**src/rtl/sd_pkg.sv**
```systemverilog
// sd_pkg: definitions shared by the SPI-mode SD command engine.
// Contents: FSM state enum, command frame constants, common command indices,
// the CRC7 polynomial, and small helper functions used by the engine and CRC.
package sd_pkg;

  typedef enum logic [2:0] {
    ST_IDLE,
    ST_SEND,
    ST_WAIT,
    ST_RX,
    ST_TRAIL,
    ST_DONE
  } sd_state_e;

  // Command frame layout: {start, transmit, index[5:0], argument[31:0], crc7, end}
  localparam int   FRAME_BITS     = 48;
  // CRC7 covers the first 40 frame bits (start bit through argument LSB)
  localparam int   CRC_COVER_BITS = FRAME_BITS - 8;
  localparam logic START_BIT      = 1'b0;
  localparam logic TX_BIT         = 1'b1;
  localparam logic END_BIT        = 1'b1;

  localparam logic [5:0] CMD0   = 6'd0;
  localparam logic [5:0] CMD8   = 6'd8;
  localparam logic [5:0] CMD17  = 6'd17;
  localparam logic [5:0] CMD55  = 6'd55;
  localparam logic [5:0] ACMD41 = 6'd41;

  // x^7 + x^3 + 1
  localparam logic [6:0] CRC7_POLY = 7'h09;

  function automatic int max_int(input int a, input int b);
    return (a > b) ? a : b;
  endfunction

  // One serial CRC7 step, message bit entering at the top.
  function automatic logic [6:0] crc7_step(input logic [6:0] crc, input logic din);
    logic fb;
    fb = crc[6] ^ din;
    return {crc[5:0], 1'b0} ^ (fb ? CRC7_POLY : 7'h00);
  endfunction

endpackage

```
**src/rtl/crc7_serial.sv**
```systemverilog
// crc7_serial: bit-serial CRC7 (x^7+x^3+1, initial value 0).
// Ports:
//   clk, rst   - clock and synchronous active-high reset
//   clear_i    - restart the CRC from zero
//   enable_i   - absorb bit_i this cycle; when clear_i is also high the bit is
//                absorbed into a fresh (zero) CRC so the first message bit
//                needs no separate clear cycle
//   bit_i      - message bit
//   crc_o      - current CRC value
module crc7_serial
  import sd_pkg::*;
(
  input  logic       clk,
  input  logic       rst,
  input  logic       clear_i,
  input  logic       enable_i,
  input  logic       bit_i,
  output logic [6:0] crc_o
);

  logic [6:0] crc_q;
  logic [6:0] crc_d;
  logic [6:0] crc_base;

  always_comb begin
    crc_base = clear_i ? 7'h00 : crc_q;
    crc_d    = crc_q;
    if (enable_i) begin
      crc_d = crc7_step(crc_base, bit_i);
    end else if (clear_i) begin
      crc_d = 7'h00;
    end
  end

  always_ff @(posedge clk) begin
    if (rst) begin
      crc_q <= 7'h00;
    end else begin
      crc_q <= crc_d;
    end
  end

  assign crc_o = crc_q;

endmodule

```
**src/rtl/sd_cmd_engine.sv**
```systemverilog
// sd_cmd_engine: SPI-mode SD command engine.
// Sends one 48-bit command frame (CRC7 generated on the fly) on DI, one bit per
// clk, then hunts DO for the R1 start (first 0), captures R1 plus resp_len extra
// bytes, deasserts chip select for TRAIL_BITS cycles and pulses done.
// Ports:
//   clk, rst          - bit clock, synchronous active-high reset
//   start             - request, accepted only in IDLE
//   index, argument   - command index and argument
//   resp_len          - extra response bytes (clamped to RESP_EXTRA_MAX)
//   DO                - card data out (MISO)
//   DI, cs_n          - card data in (MOSI), chip select (active low)
//   busy, done        - transaction in progress, one-cycle completion pulse
//   timeout           - no response within NCR_BYTES bytes (valid with done)
//   resp_r1, resp_data- R1 byte and right-aligned extra bytes
module sd_cmd_engine
  import sd_pkg::*;
#(
  parameter int RESP_EXTRA_MAX = 4,
  parameter int NCR_BYTES      = 8,
  parameter int TRAIL_BITS     = 8
) (
  input  logic                          clk,
  input  logic                          rst,
  input  logic                          start,
  input  logic [5:0]                    index,
  input  logic [31:0]                   argument,
  input  logic [2:0]                    resp_len,
  input  logic                          DO,
  output logic                          DI,
  output logic                          cs_n,
  output logic                          busy,
  output logic                          done,
  output logic                          timeout,
  output logic [7:0]                    resp_r1,
  output logic [8*RESP_EXTRA_MAX-1:0]   resp_data
);

  localparam int DATA_W     = 8 * RESP_EXTRA_MAX;
  localparam int RX_BITS    = 8 + DATA_W;
  localparam int NCR_CYCLES = NCR_BYTES * 8;
  localparam int CNT_MAX    = max_int(max_int(FRAME_BITS, NCR_CYCLES),
                                      max_int(RX_BITS, TRAIL_BITS));
  localparam int CNT_W      = $clog2(CNT_MAX + 1);

  sd_state_e           state_q, state_d;
  logic [CNT_W-1:0]    cnt_q, cnt_d;
  logic [39:0]         tx_q, tx_d;
  logic [2:0]          len_q, len_d;
  // Holds everything but the last received bit; the final shift is taken
  // combinationally straight into the result registers.
  logic [RX_BITS-2:0]  rx_q, rx_d;
  logic                di_q, di_d;
  logic                cs_n_q, cs_n_d;
  logic                busy_q, busy_d;
  logic                done_q, done_d;
  logic                timeout_q, timeout_d;
  logic [7:0]          r1_q, r1_d;
  logic [DATA_W-1:0]   data_q, data_d;

  logic                crc_clr, crc_en, crc_bit;
  logic [6:0]          crc_val;

  logic [39:0]         frame_hi;
  logic [2:0]          len_clamped;
  logic [CNT_W-1:0]    cnt_inc;
  logic [CNT_W-1:0]    rx_total;
  logic [RX_BITS-1:0]  rx_shift;
  logic [DATA_W-1:0]   data_mask;

  assign frame_hi    = {START_BIT, TX_BIT, index, argument};
  assign len_clamped = (resp_len > 3'(RESP_EXTRA_MAX)) ? 3'(RESP_EXTRA_MAX) : resp_len;
  assign cnt_inc     = cnt_q + CNT_W'(1);
  assign rx_total    = CNT_W'(8) + CNT_W'({len_q, 3'b000});
  assign rx_shift    = {rx_q, DO};

  // Keep only the requested number of extra bytes; the rest read as zero.
  for (genvar gi = 0; gi < RESP_EXTRA_MAX; gi++) begin : g_mask
    assign data_mask[8*gi +: 8] = (3'(gi) < len_q) ? 8'hFF : 8'h00;
  end

  crc7_serial u_crc (
    .clk      (clk),
    .rst      (rst),
    .clear_i  (crc_clr),
    .enable_i (crc_en),
    .bit_i    (crc_bit),
    .crc_o    (crc_val)
  );

  always_comb begin
    state_d   = state_q;
    cnt_d     = cnt_q;
    tx_d      = tx_q;
    len_d     = len_q;
    rx_d      = rx_q;
    di_d      = di_q;
    cs_n_d    = cs_n_q;
    busy_d    = busy_q;
    done_d    = 1'b0;
    timeout_d = timeout_q;
    r1_d      = r1_q;
    data_d    = data_q;
    crc_clr   = 1'b0;
    crc_en    = 1'b0;
    crc_bit   = tx_q[39];

    unique case (state_q)
      ST_IDLE: begin
        if (start) begin
          state_d   = ST_SEND;
          cnt_d     = CNT_W'(1);
          // Frame bit 47 goes out immediately and is folded into a fresh CRC.
          di_d      = frame_hi[39];
          tx_d      = {frame_hi[38:0], 1'b0};
          len_d     = len_clamped;
          cs_n_d    = 1'b0;
          busy_d    = 1'b1;
          timeout_d = 1'b0;
          r1_d      = 8'hFF;
          data_d    = '0;
          crc_clr   = 1'b1;
          crc_en    = 1'b1;
          crc_bit   = frame_hi[39];
        end
      end

      // cnt_q = number of frame bits already on the wire.
      ST_SEND: begin
        if (cnt_q == CNT_W'(FRAME_BITS)) begin
          state_d = ST_WAIT;
          cnt_d   = '0;
          di_d    = 1'b1;
        end else begin
          cnt_d = cnt_inc;
          if (cnt_q == CNT_W'(CRC_COVER_BITS)) begin
            // CRC has absorbed bit 8 on the previous edge; reload the shifter
            // with the remaining CRC bits followed by the end bit.
            di_d = crc_val[6];
            tx_d = {crc_val[5:0], END_BIT, {33{1'b1}}};
          end else begin
            di_d = tx_q[39];
            tx_d = {tx_q[38:0], 1'b1};
            if (cnt_q < CNT_W'(CRC_COVER_BITS)) begin
              crc_en = 1'b1;
            end
          end
        end
      end

      ST_WAIT: begin
        if (!DO) begin
          // This zero is R1 bit 7.
          state_d = ST_RX;
          rx_d    = '0;
          cnt_d   = CNT_W'(1);
        end else if (cnt_q == CNT_W'(NCR_CYCLES - 1)) begin
          state_d   = ST_TRAIL;
          timeout_d = 1'b1;
          cs_n_d    = 1'b1;
          cnt_d     = '0;
        end else begin
          cnt_d = cnt_inc;
        end
      end

      ST_RX: begin
        rx_d  = rx_shift[RX_BITS-2:0];
        cnt_d = cnt_inc;
        if (cnt_inc == rx_total) begin
          r1_d    = rx_shift[{len_q, 3'b000} +: 8];
          data_d  = rx_shift[DATA_W-1:0] & data_mask;
          state_d = ST_TRAIL;
          cs_n_d  = 1'b1;
          cnt_d   = '0;
        end
      end

      ST_TRAIL: begin
        if (cnt_q == CNT_W'(TRAIL_BITS - 1)) begin
          state_d = ST_DONE;
          done_d  = 1'b1;
          busy_d  = 1'b0;
        end else begin
          cnt_d = cnt_inc;
        end
      end

      ST_DONE: begin
        state_d = ST_IDLE;
      end

      default: begin
        state_d = ST_IDLE;
      end
    endcase
  end

  always_ff @(posedge clk) begin
    if (rst) begin
      state_q   <= ST_IDLE;
      cnt_q     <= '0;
      tx_q      <= '0;
      len_q     <= '0;
      rx_q      <= '0;
      di_q      <= 1'b1;
      cs_n_q    <= 1'b1;
      busy_q    <= 1'b0;
      done_q    <= 1'b0;
      timeout_q <= 1'b0;
      r1_q      <= 8'hFF;
      data_q    <= '0;
    end else begin
      state_q   <= state_d;
      cnt_q     <= cnt_d;
      tx_q      <= tx_d;
      len_q     <= len_d;
      rx_q      <= rx_d;
      di_q      <= di_d;
      cs_n_q    <= cs_n_d;
      busy_q    <= busy_d;
      done_q    <= done_d;
      timeout_q <= timeout_d;
      r1_q      <= r1_d;
      data_q    <= data_d;
    end
  end

  assign DI        = di_q;
  assign cs_n      = cs_n_q;
  assign busy      = busy_q;
  assign done      = done_q;
  assign timeout   = timeout_q;
  assign resp_r1   = r1_q;
  assign resp_data = data_q;

endmodule

```
**config.mk**
```make
export PLATFORM = asap7
export DESIGN_NAME = sd_cmd_engine
export DESIGN_NICKNAME = d
export VERILOG_FILES = /design/src/rtl/sd_pkg.sv /design/src/rtl/crc7_serial.sv /design/src/rtl/sd_cmd_engine.sv
export SDC_FILE = /design/constraint.sdc
export NUM_CORES = 1
export LEC_CHECK = 0
export BUFFER_PORTS_ARGS = -buffer_cell BUFx2_ASAP7_75t_R
export CELL_PAD_IN_SITES_DETAIL_PLACEMENT = 1
export CELL_PAD_IN_SITES_GLOBAL_PLACEMENT = 1
export CORE_AREA = 1 1 15 20.8
export CORNER = TC
export CTS_BUF_LIST = BUFx16f_ASAP7_75t_R
export CTS_CLUSTER_SIZE = 40
export DETAILED_ROUTE_END_ITERATION = 6
export DIE_AREA = 0 0 16 21.8
export MAX_ROUTING_LAYER = M5
export PLACE_DENSITY = 0.8
export SLEW_MARGIN = 25
export SYNTH_ARGS = -nofsm -noshare
export SYNTH_HDL_FRONTEND = slang
export SYNTH_SLANG_ARGS = --single-unit
```
**constraint.sdc**
```tcl
# times in ps, capacitances in fF
create_clock -name clk -period 430 [get_ports clk]
set_clock_uncertainty 15 [all_clocks]
set_input_delay 107.5 -clock clk [delete_from_list [all_inputs] [get_ports clk]]
set_output_delay 107.5 -clock clk [all_outputs]
set_load 1 [all_outputs]
```
==> Word-level counts from Yosys, hierarchy flattened <==
Index checks and enable logic that the tools add are counted.
W data, S select, Z words.
{ "classes": {"muxes": 55, "n_bitwise": 4, "shifts": 1, "eq_ne": 19, "n_reduce_logical": 19, "n_lt_le_gt_ge": 6, "addsub": 2} }
{ "op_table": {"columns": ["operator", "count"], "rows": [
  ["$mux W40", 3],
  ["$pmux W40 S2", 1],
  ["$pmux W39 S2", 1],
  ["$mux W32", 2],
  ["$pmux W32 S2", 1],
  ["$mux W7", 8],
  ["$mux W8", 6],
  ["$shiftx A40 B7 Y8", 1],
  ["$mux W39", 1],
  ["$pmux W7 S5", 1],
  ["$and A32 B32 Y32", 1],
  ["$eq A7 B6 Y1 const B", 3],
  ["$mux W3", 7],
  ["$ne A2 B2 Y1 const B", 9],
  ["$mux W1", 16],
  ["$pmux W8 S2", 1],
  ["$pmux W3 S5", 1],
  ["$reduce_and A3 Y1", 4],
  ["$reduce_and A5 Y1", 2],
  ["$reduce_bool A2 Y1", 5],
  ["$pmux W1 S2", 4],
  ["$add A4 B6 Y7 const A", 1],
  ["$add A7 B1 Y7 const B", 1],
  ["$eq A7 B3 Y1 const B", 1],
  ["other kinds (20)", 25]
]} }
{ "word_totals": {"inputBits": 45, "wordCells": 119, "output_inout_bits": 45, "register_bits": 144} }

==> Logic depth before layout (Yosys ltp) <==
Gate-level depths: netlist of the first run.
{ "depth": {"depth_word": 7, "ltp_mapped": 10, "depth_no_buf": 7} }

==> Modules after synthesis <==
Synthesis of the first run repeated with hierarchy kept, for this count alone.
{ "unflattened": {"cells_unflattened": 855, "hier_area_um2": 108.577} }
{ "by_module_without_submodules": {"columns": ["module", "area_per_inst_um2", "seq_area_each_um2", "cells_each", "instances"], "rows": [
  ["sd_cmd_engine", 103.897, 39.949, 817, 1],
  ["crc7_serial", 4.680, 2.041, 38, 1]
]} }

==> Worst setup path after synthesis of the first run <==
OpenSTA, ideal clock, no wires.
{ "synth_timing": {"kind": "register to register", "from": "reg cnt_q[3]", "to": "reg data_q[16] (netlist: resp_data[16])", "path_stages_with_launch": 11, "arrival_time_ps": 346.0, "t_required_ps": 393.5, "setup_ps": 21.5, "path_buffers": 3, "path_slack_ps": 47.5, "period_less_slack_ps": 382.5, "path_cell_list": "DFFHQNx1 BUFx4f OR5x2 NOR2x1 XNOR2x1 OR3x2 OR3x1 BUFx6f BUFx6f OR3x1 AOI21x1"} }
{ "synth_via": {"elab_chain_cells": 4} }
{ "synth_lines": {"columns": ["item", "line", "text"], "rows": [
  ["from (decl)", "sd_cmd_engine.sv:46", "logic [CNT_W-1:0] cnt_q, cnt_d;"],
  ["from (signal assigned)", "sd_cmd_engine.sv:214", "cnt_q <= cnt_d;"],
  ["$add A7 B1 Y7", "sd_cmd_engine.sv:72", "assign cnt_inc = cnt_q + CNT_W'(1);"],
  ["$eq A7 B7 Y1", "sd_cmd_engine.sv:169", "if (cnt_inc == rx_total) begin"],
  ["$ne A2 B2 Y1 (no source line)", null, null],
  ["$reduce_and A3 Y1 (no source line)", null, null],
  ["to (signal assigned)", "sd_cmd_engine.sv:224", "data_q <= data_d;"],
  ["to (decl)", "sd_cmd_engine.sv:58", "logic [DATA_W-1:0] data_q, data_d;"]
]} }
No other way between the ends.
A chain may end at the register's enable or synchronous reset.

==> Worst setup path after layout of the first run <==
{ "layout_timing": {"from": "reg cnt_q[1]", "to": "reg data_q[31] (netlist: resp_data[31])"} }
Same word-level chain as after synthesis.

==> flow_metrics.py, run 1 <==
metrics = {
    "global_routing": {
        "grt_pass1_wl_um": 3819,
        "grt_usage_pct": 10.95,
        "grt_pass1_vias": 7519,
        "grt_max_degree": 51,
        "overflow": 0,
    },
    "cells_and_area": {
        "synthToLayoutAreaGrowth_pct": 15.03,
        "finalNetCount": 970,
        "drive_gt1_share_pct": 31.77,
        "multiInputGateArea_sq_um": 55.56,
        "num_antenna_cells": 0,
        "final_area_sq_um": 124.3,
        "ff_latch_area_sq_um": 41.99,
        "nFillCells": 1741,
    },
    "sta": {
        "slew-limit-headroom_pct": 47.43,
        "worst_pin_slew_ps": 168.2,
        "min_period_ps": 414.3,
        "setup_viol_count_final": 0,
        "fin_tns_setup_ps": 0,
        "fin_hold_ws_ps": 51.32,
        "fin_crit_sh_pct": 96.36,
        "hold_viol": 0,
        "rsz0062_at_grt": "false",
        "final_max_slew_viol_count": 0,
        "max_freq_ghz": 2.414,
    },
    "die": {
        "start_util_pct": 39.34,
        "dieArea_sq_um": 348.8,
        "die_w_um": 16,
        "boundaryPins": 90,
        "die_height_um": 21.80,
        "rows": 73,
        "core_sq_um": 274.6,
    },
    "power_and_ir_drop": {
        "p_int_uw": 1083,
        "clockPowerShare_pct": 31.3,
        "power.switching_uw": 557.5,
        "p_per_area_mw_per_mm2": 13200,
        "p_leak_uw": 0.1143,
        "ir_worst_vdd_mv": 5.210,
        "power_frac_comb_pct": 35.3,
        "switching_share_pct": 33.98,
        "pwr-share-seq_pct": 33.5,
    },
    "detailed_routing": {
        "dr.pass1.iters": 4,
        "routed_wl_um": 2406,
        "drt-initial-drc-count": 125,
        "wl_per_cell_um": 2.220,
        "postRouteAntennaNets": 0,
        "num_vias": 7610,
        "drc": 0,
        "vias_per_cell": 7.020,
    },
    "clock_network": {
        "cts.htree.levels": 4,
        "cts_resized": 0,
        "clk_latency_ps": 60,
        "root_buffer": "BUFx16f",
        "postCtsHoldBufs": 0,
        "numCtsBuffers": 17,
        "cts_tree": "done",
        "clk_pin_slew_ps": 12,
        "cts_setup_buffers": 0,
        "clock_path_buffers": 2,
        "clock-sinks": 144,
    },
    "synth": {
        "synth_seq_area_share_pct": 38.87,
        "ys_warn_count": 1,
        "synth_cells": 861,
        "netlist_area_sq_um": 108.0,
        "synth.net_count": 906,
        "ys_seq_elements": 144,
        "syn_area_per_cell_sq_um": 0.1255,
        "synth_cell_types": 31,
    },
    "placement": {
        "dpl_cell_area_sq_um": 116.2,
        "gp_congestion": 0.5565,
        "portBuffers": 89,
        "dp_hpwl_um": 1657,
    },
    "worst_setup_path": {
        "path_max_fanout": 39,
        "critPathKind": "reg -> reg",
        "worstPathRequired_ps": 456,
        "worstSetupEndpointType": "flip-flop",
        "critPathArrivalTime_ps": 440,
        "startpoint_type": "flip-flop",
    },
    "hold_path": {
        "worstHoldPathType": "reg -> reg",
    },
    "flow_run": {
        "cap_violations": 0,
    },
    "status": {
        "status": "finished, final reports clean",
    },
}
final timing paths:
kind	from	to	slack, ps	cells after the start
min	resp_data[10]	resp_data[10]	51	2
max	cnt_q[1]	resp_data[31]	16	8
max reg2reg	cnt_q[1]	resp_data[31]	16	8
min reg2reg	resp_data[10]	resp_data[10]	51	2
metal layers:
metal	GRT usage (%)	wire, um	vias up
M1	-	-	3069
M2	17.29	925	4233
M3	18.95	1299	260
M4	2.234	126	48
M5	2.018	54	0
M6	-	0	0
M7	-	0	-
cell usage after synthesis (all sizes together):
master / count / area [sq um]
DFFHQN: 144 / 41.99
INV: 119 / 5.205
OR3: 82 / 7.188
BUF: 69 / 5.278
AND2: 51 / 4.461
NOR2: 50 / 4.374
OA21: 50 / 5.103
NAND2: 46 / 4.024
AOI21: 38 / 4.432
OAI22: 38 / 5.540
OA211: 35 / 4.082
AO221: 33 / 4.811
AO21: 32 / 2.814
OR4: 18 / 1.837
AND3: 13 / 1.137
OAI21: 12 / 1.400
XNOR2: 8 / 1.312
AND4: 6 / 0.6124
AOI211: 4 / 0.6998
OR2: 4 / 0.3499
NOR3: 3 / 0.4811
XOR2: 3 / 0.4811
AOI22: 1 / 0.1458
OA22: 1 / 0.1458
OR5: 1 / 0.1312
final cells by class:
type	count	share of cell area [%]
Clock buffer	19	4.904
Sequential cell	144	33.79
Inverter	119	4.188
Tap cell	146	3.426
Multi-Input combinational cell	529	44.71
Timing Repair Buffer	114	7.367
Clock inverter	13	1.619
logic make-up (layout without fill, tap and decap cells):
logic type             Yosys count  in the layout  share of synthesized area [%]
AO/OA/AOI/OAI                  244            244                          27.00
XOR/XNOR                        11             11                          1.660
buffers and inverters          188            265                          9.703
flip-flops                     144            144                          38.87
AND/OR/NAND/NOR                274            274                          22.77
critical path, stage by stage (launching register included):
cell      delay, ps
DFFHQNx1         70
OR5x2            72
NOR2x1           30
XNOR2x1          13
OR3x2            43
OR3x1            32
BUFx3            47
OR4x1            51
AOI21x1          14
sequential cells by signal, summed over array words and instances, names as in the netlist:
name / cells
done: 1
u_crc.crc_o: 7
state_q: 3
timeout: 1
DI: 1
tx_q: 40
cnt_q: 7
resp_r1: 8
rx_q: 39
resp_data: 32
len_q: 3
busy: 1
cs_n: 1
stage by stage:
step | utilization, % | power (uW) | worst slack, ps | cells
final | 45.26 | 1641 | 15.67 | 1084
after detailed placement | 42.31 | 1139 | 24.65 | 1052
after global placement | 42.31 | 1136 | 29.60 | 1052
after floorplan | - | 1072 | 47.46 | 861
after CTS | 45.26 | 1648 | 20.53 | 1084
after global routing | 45.26 | 1690 | 3.950 | 1084
placed cells by master (no fill, tap or decap), types with 4 or more instances in the layout:
cell,count
AND2x2,51
AND3x1,13
AND4x1,6
AO21x1,31
AO221x1,33
AOI211x1,4
AOI21x1,38
BUFx16f,19
BUFx2,88
BUFx3,19
BUFx6f,6
DFFHQNx1,144
INVx1,120
NAND2x1,46
NOR2x1,50
OA211x2,35
OA21x2,50
OAI21x1,12
OAI22x1,38
OR2x2,4
OR3x1,81
OR4x1,18
XNOR2x2,6
power groups by stage:
| stage | sequential [uW] | clock, uW | combinational [uW] |
|---|---|---|---|
| finish | 549 | 513 | 579 |
| global placement | 559 | 0 | 576 |
| CTS | 550 | 517 | 581 |
| detailed placement | 560 | 0 | 578 |
| global route | 553 | 531 | 606 |
| floorplan | 552 | 0 | 520 |
No activity file was read; power rests on OpenSTA's default activity.
==> run 2, diff against run 1 <==
--- a/config.mk
+++ b/config.mk
@@ -8,14 +8,14 @@
 export BUFFER_PORTS_ARGS = -buffer_cell BUFx2_ASAP7_75t_R
 export CELL_PAD_IN_SITES_DETAIL_PLACEMENT = 1
 export CELL_PAD_IN_SITES_GLOBAL_PLACEMENT = 1
-export CORE_AREA = 1 1 15 20.8
+export CORE_AREA = 1.2 1.2 21 15.3
 export CORNER = TC
 export CTS_BUF_LIST = BUFx16f_ASAP7_75t_R
 export CTS_CLUSTER_SIZE = 40
 export DETAILED_ROUTE_END_ITERATION = 6
-export DIE_AREA = 0 0 16 21.8
+export DIE_AREA = 0 0 22.2 16.5
 export MAX_ROUTING_LAYER = M5
-export PLACE_DENSITY = 0.8
+export PLACE_DENSITY = 0.76
 export SLEW_MARGIN = 25
 export SYNTH_ARGS = -nofsm -noshare
 export SYNTH_HDL_FRONTEND = slang
==> run 2 against run 1 <==
Critical path depth did not move. Largest power group unchanged. Critical path type unchanged. Cell count down 4.2%. First-iteration DRC count grew 36%. Utilization fell by 0.45 points.
==> flow_metrics.py, run 2 (synthesized netlist as in run 1, its figures left out) <==
metrics = {
    "sta": {
        "final_max_slew_viol_count": 0,
        "hold_viol": 0,
        "fin_hold_ws_ps": 50.47,
        "slew-limit-headroom_pct": 38.97,
        "rsz0062_at_grt": "false",
        "max_freq_ghz": 2.530,
        "worst_pin_slew_ps": 195.3,
        "min_period_ps": 395.2,
        "fin_crit_sh_pct": 91.91,
        "fin_tns_setup_ps": 0,
        "setup_viol_count_final": 0,
    },
    "die": {
        "dieArea_sq_um": 366.3,
        "die_height_um": 16.50,
        "core_sq_um": 271.4,
        "die_w_um": 22.20,
        "rows": 51,
        "boundaryPins": 90,
        "start_util_pct": 39.81,
    },
    "worst_setup_path": {
        "crit_start": "cnt_q[2]",
        "startpoint_type": "flip-flop",
        "critPathArrivalTime_ps": 419,
        "r2r-start": "cnt_q[2]",
        "rr_worst_depth": 8,
        "worstPathRequired_ps": 454,
        "worst-path-buf-inv": 1,
        "path_delay_family": "simple AND/OR/NAND/NOR gates",
        "crit_cells": 8,
        "worstSetupEndpointType": "flip-flop",
        "path_cells": "OR5x2 -> NOR2x1 -> XNOR2x1 -> OR3x2 -> OR3x1 -> BUFx6f -> OR4x1 -> AOI21x1",
        "timing.rr.end": "resp_data[31]",
        "endpoint": "resp_data[31]",
        "r2r_slack_ps": 35,
        "path_max_fanout": 39,
        "max_stage_delay_ps": 71,
        "crit_slowest_cell": "OR5x2",
        "critPathKind": "reg -> reg",
    },
    "power_and_ir_drop": {
        "switching_share_pct": 33.42,
        "p_per_area_mw_per_mm2": 13230,
        "pwr-share-seq_pct": 34.2,
        "p_leak_uw": 0.1137,
        "ir_worst_vdd_mv": 4.259,
        "p_int_uw": 1071,
        "power_frac_comb_pct": 36.1,
        "power.total_uw": 1609,
        "clockPowerShare_pct": 29.8,
        "power.switching_uw": 537.6,
    },
    "cells_and_area": {
        "finalNetCount": 971,
        "regMostFlops": "tx_q",
        "most-common-layout-cells": "DFFHQNx1 (144), INVx1 (122), BUFx2 (88)",
        "final_util_pct": 44.81,
        "final_common_cell": "DFFHQNx1",
        "num_antenna_cells": 0,
        "drive_gt1_share_pct": 31.41,
        "synthToLayoutAreaGrowth_pct": 12.58,
        "largest_reg_flops": 40,
        "final_area_sq_um": 121.6,
    },
    "clock_network": {
        "cts_setup_buffers": 0,
        "root_buffer": "BUFx16f",
        "clk_pin_slew_ps": 12,
        "cts_tree": "done",
        "clk_latency_ps": 65,
        "numCtsBuffers": 17,
        "clock-sinks": 144,
        "cts.htree.levels": 4,
        "clock_path_buffers": 2,
        "postCtsHoldBufs": 0,
        "cts_resized": 0,
    },
    "hold_path": {
        "worstHoldPathType": "reg -> reg",
    },
    "detailed_routing": {
        "dr.pass1.iters": 4,
        "drc": 0,
        "vias_per_cell": 7.410,
        "num_vias": 7692,
        "wl_per_cell_um": 2.317,
        "drt-initial-drc-count": 170,
        "routed_wl_um": 2405,
        "postRouteAntennaNets": 0,
    },
    "placement": {
        "gp_congestion": 0.6090,
        "portBuffers": 89,
        "dp_hpwl_um": 1651,
        "dpl_cell_area_sq_um": 115.0,
    },
    "global_routing": {
        "use_m2_pct": 21.06,
        "grt_use_m4_pct": 2.725,
        "grt_usage_pct": 10.56,
        "grt_pass1_vias": 7290,
        "overflow": 0,
        "m3_usage_pct": 13.75,
        "grt_pass1_wl_um": 3790,
        "grt_max_degree": 54,
        "gr-max-usage-layer": "M2",
    },
    "flow_run": {
        "cap_violations": 0,
    },
    "status": {
        "status": "finished, final reports clean",
    },
}
[run 2: cell types whose count changed in the layout (fill, tap and decap cells not counted), moves of 2 or more]
| cell | delta |
|---|---|
| INVx2 | +3 |
| INVx1 | +2 |
| INVx6 | -2 |
| CKINVDCx5p33 | -3 |
| BUFx6f | +2 |
[run 2: power groups by stage]
stage / clock network (uW) / registers (uW) / logic, uW
2_1_floorplan: 0 / 552 / 520
3_3_place_gp: 0 / 560 / 575
3_5_place_dp: 0 / 560 / 578
4_1_cts: 483 / 550 / 581
5_1_grt: 497 / 553 / 611
6_report: 479 / 550 / 580
[run 2: how the worst min path moves through the flow]
stage | startpoint | endpoint | slack (ps) | depth (start not counted)
floorplan | resp_data[14] | resp_data[14] | 49 | 2
global placement | resp_data[18] | resp_data[18] | 51 | 2
detailed placement | resp_data[10] | resp_data[10] | 51 | 2
CTS | resp_data[10] | resp_data[10] | 51 | 2
global route | resp_data[8] | resp_data[8] | 53 | 2
finish | resp_data[10] | resp_data[10] | 50 | 2
[run 2: routing by layer]
| metal | wire length, um | vias up |
|---|---|---|
| M7 | 0 | - |
| M1 | - | 3068 |
| M4 | 219 | 86 |
| M3 | 993 | 369 |
| M5 | 93 | 0 |
| M2 | 1098 | 4169 |
| M6 | 0 | 0 |
[run 2: per-stage QoR]
step           worst slack [ps]  std cells
6_report                  34.78       1038
5_1_grt                   23.08       1038
4_1_cts                   44.14       1038
3_5_place_dp              42.94       1009
3_3_place_gp              47.67       1009
2_1_floorplan             47.46        861
[run 2: area by class of cell]
| class | instances | area (sq um) |
|---|---|---|
| clock buffers | 19 | 6.094 |
| multi-input cells | 529 | 55.56 |
| flip-flops and latches | 144 | 41.99 |
| well taps | 102 | 2.974 |
| clock inverters | 10 | 0.5540 |
| fillers | 1735 | 149.8 |
| inverters | 119 | 5.205 |
| repair buffers | 115 | 9.244 |
[run 2: worst reg2reg max path: cells and delay by family (launching register included)]
| family | cells | stage delay (ps) |
|---|---|---|
| XOR/XNOR | 1 | 13 |
| buffers and inverters | 1 | 32 |
| flip-flops | 1 | 65 |
| AND/OR/NAND/NOR | 5 | 235 |
| AO/OA/AOI/OAI | 1 | 14 |
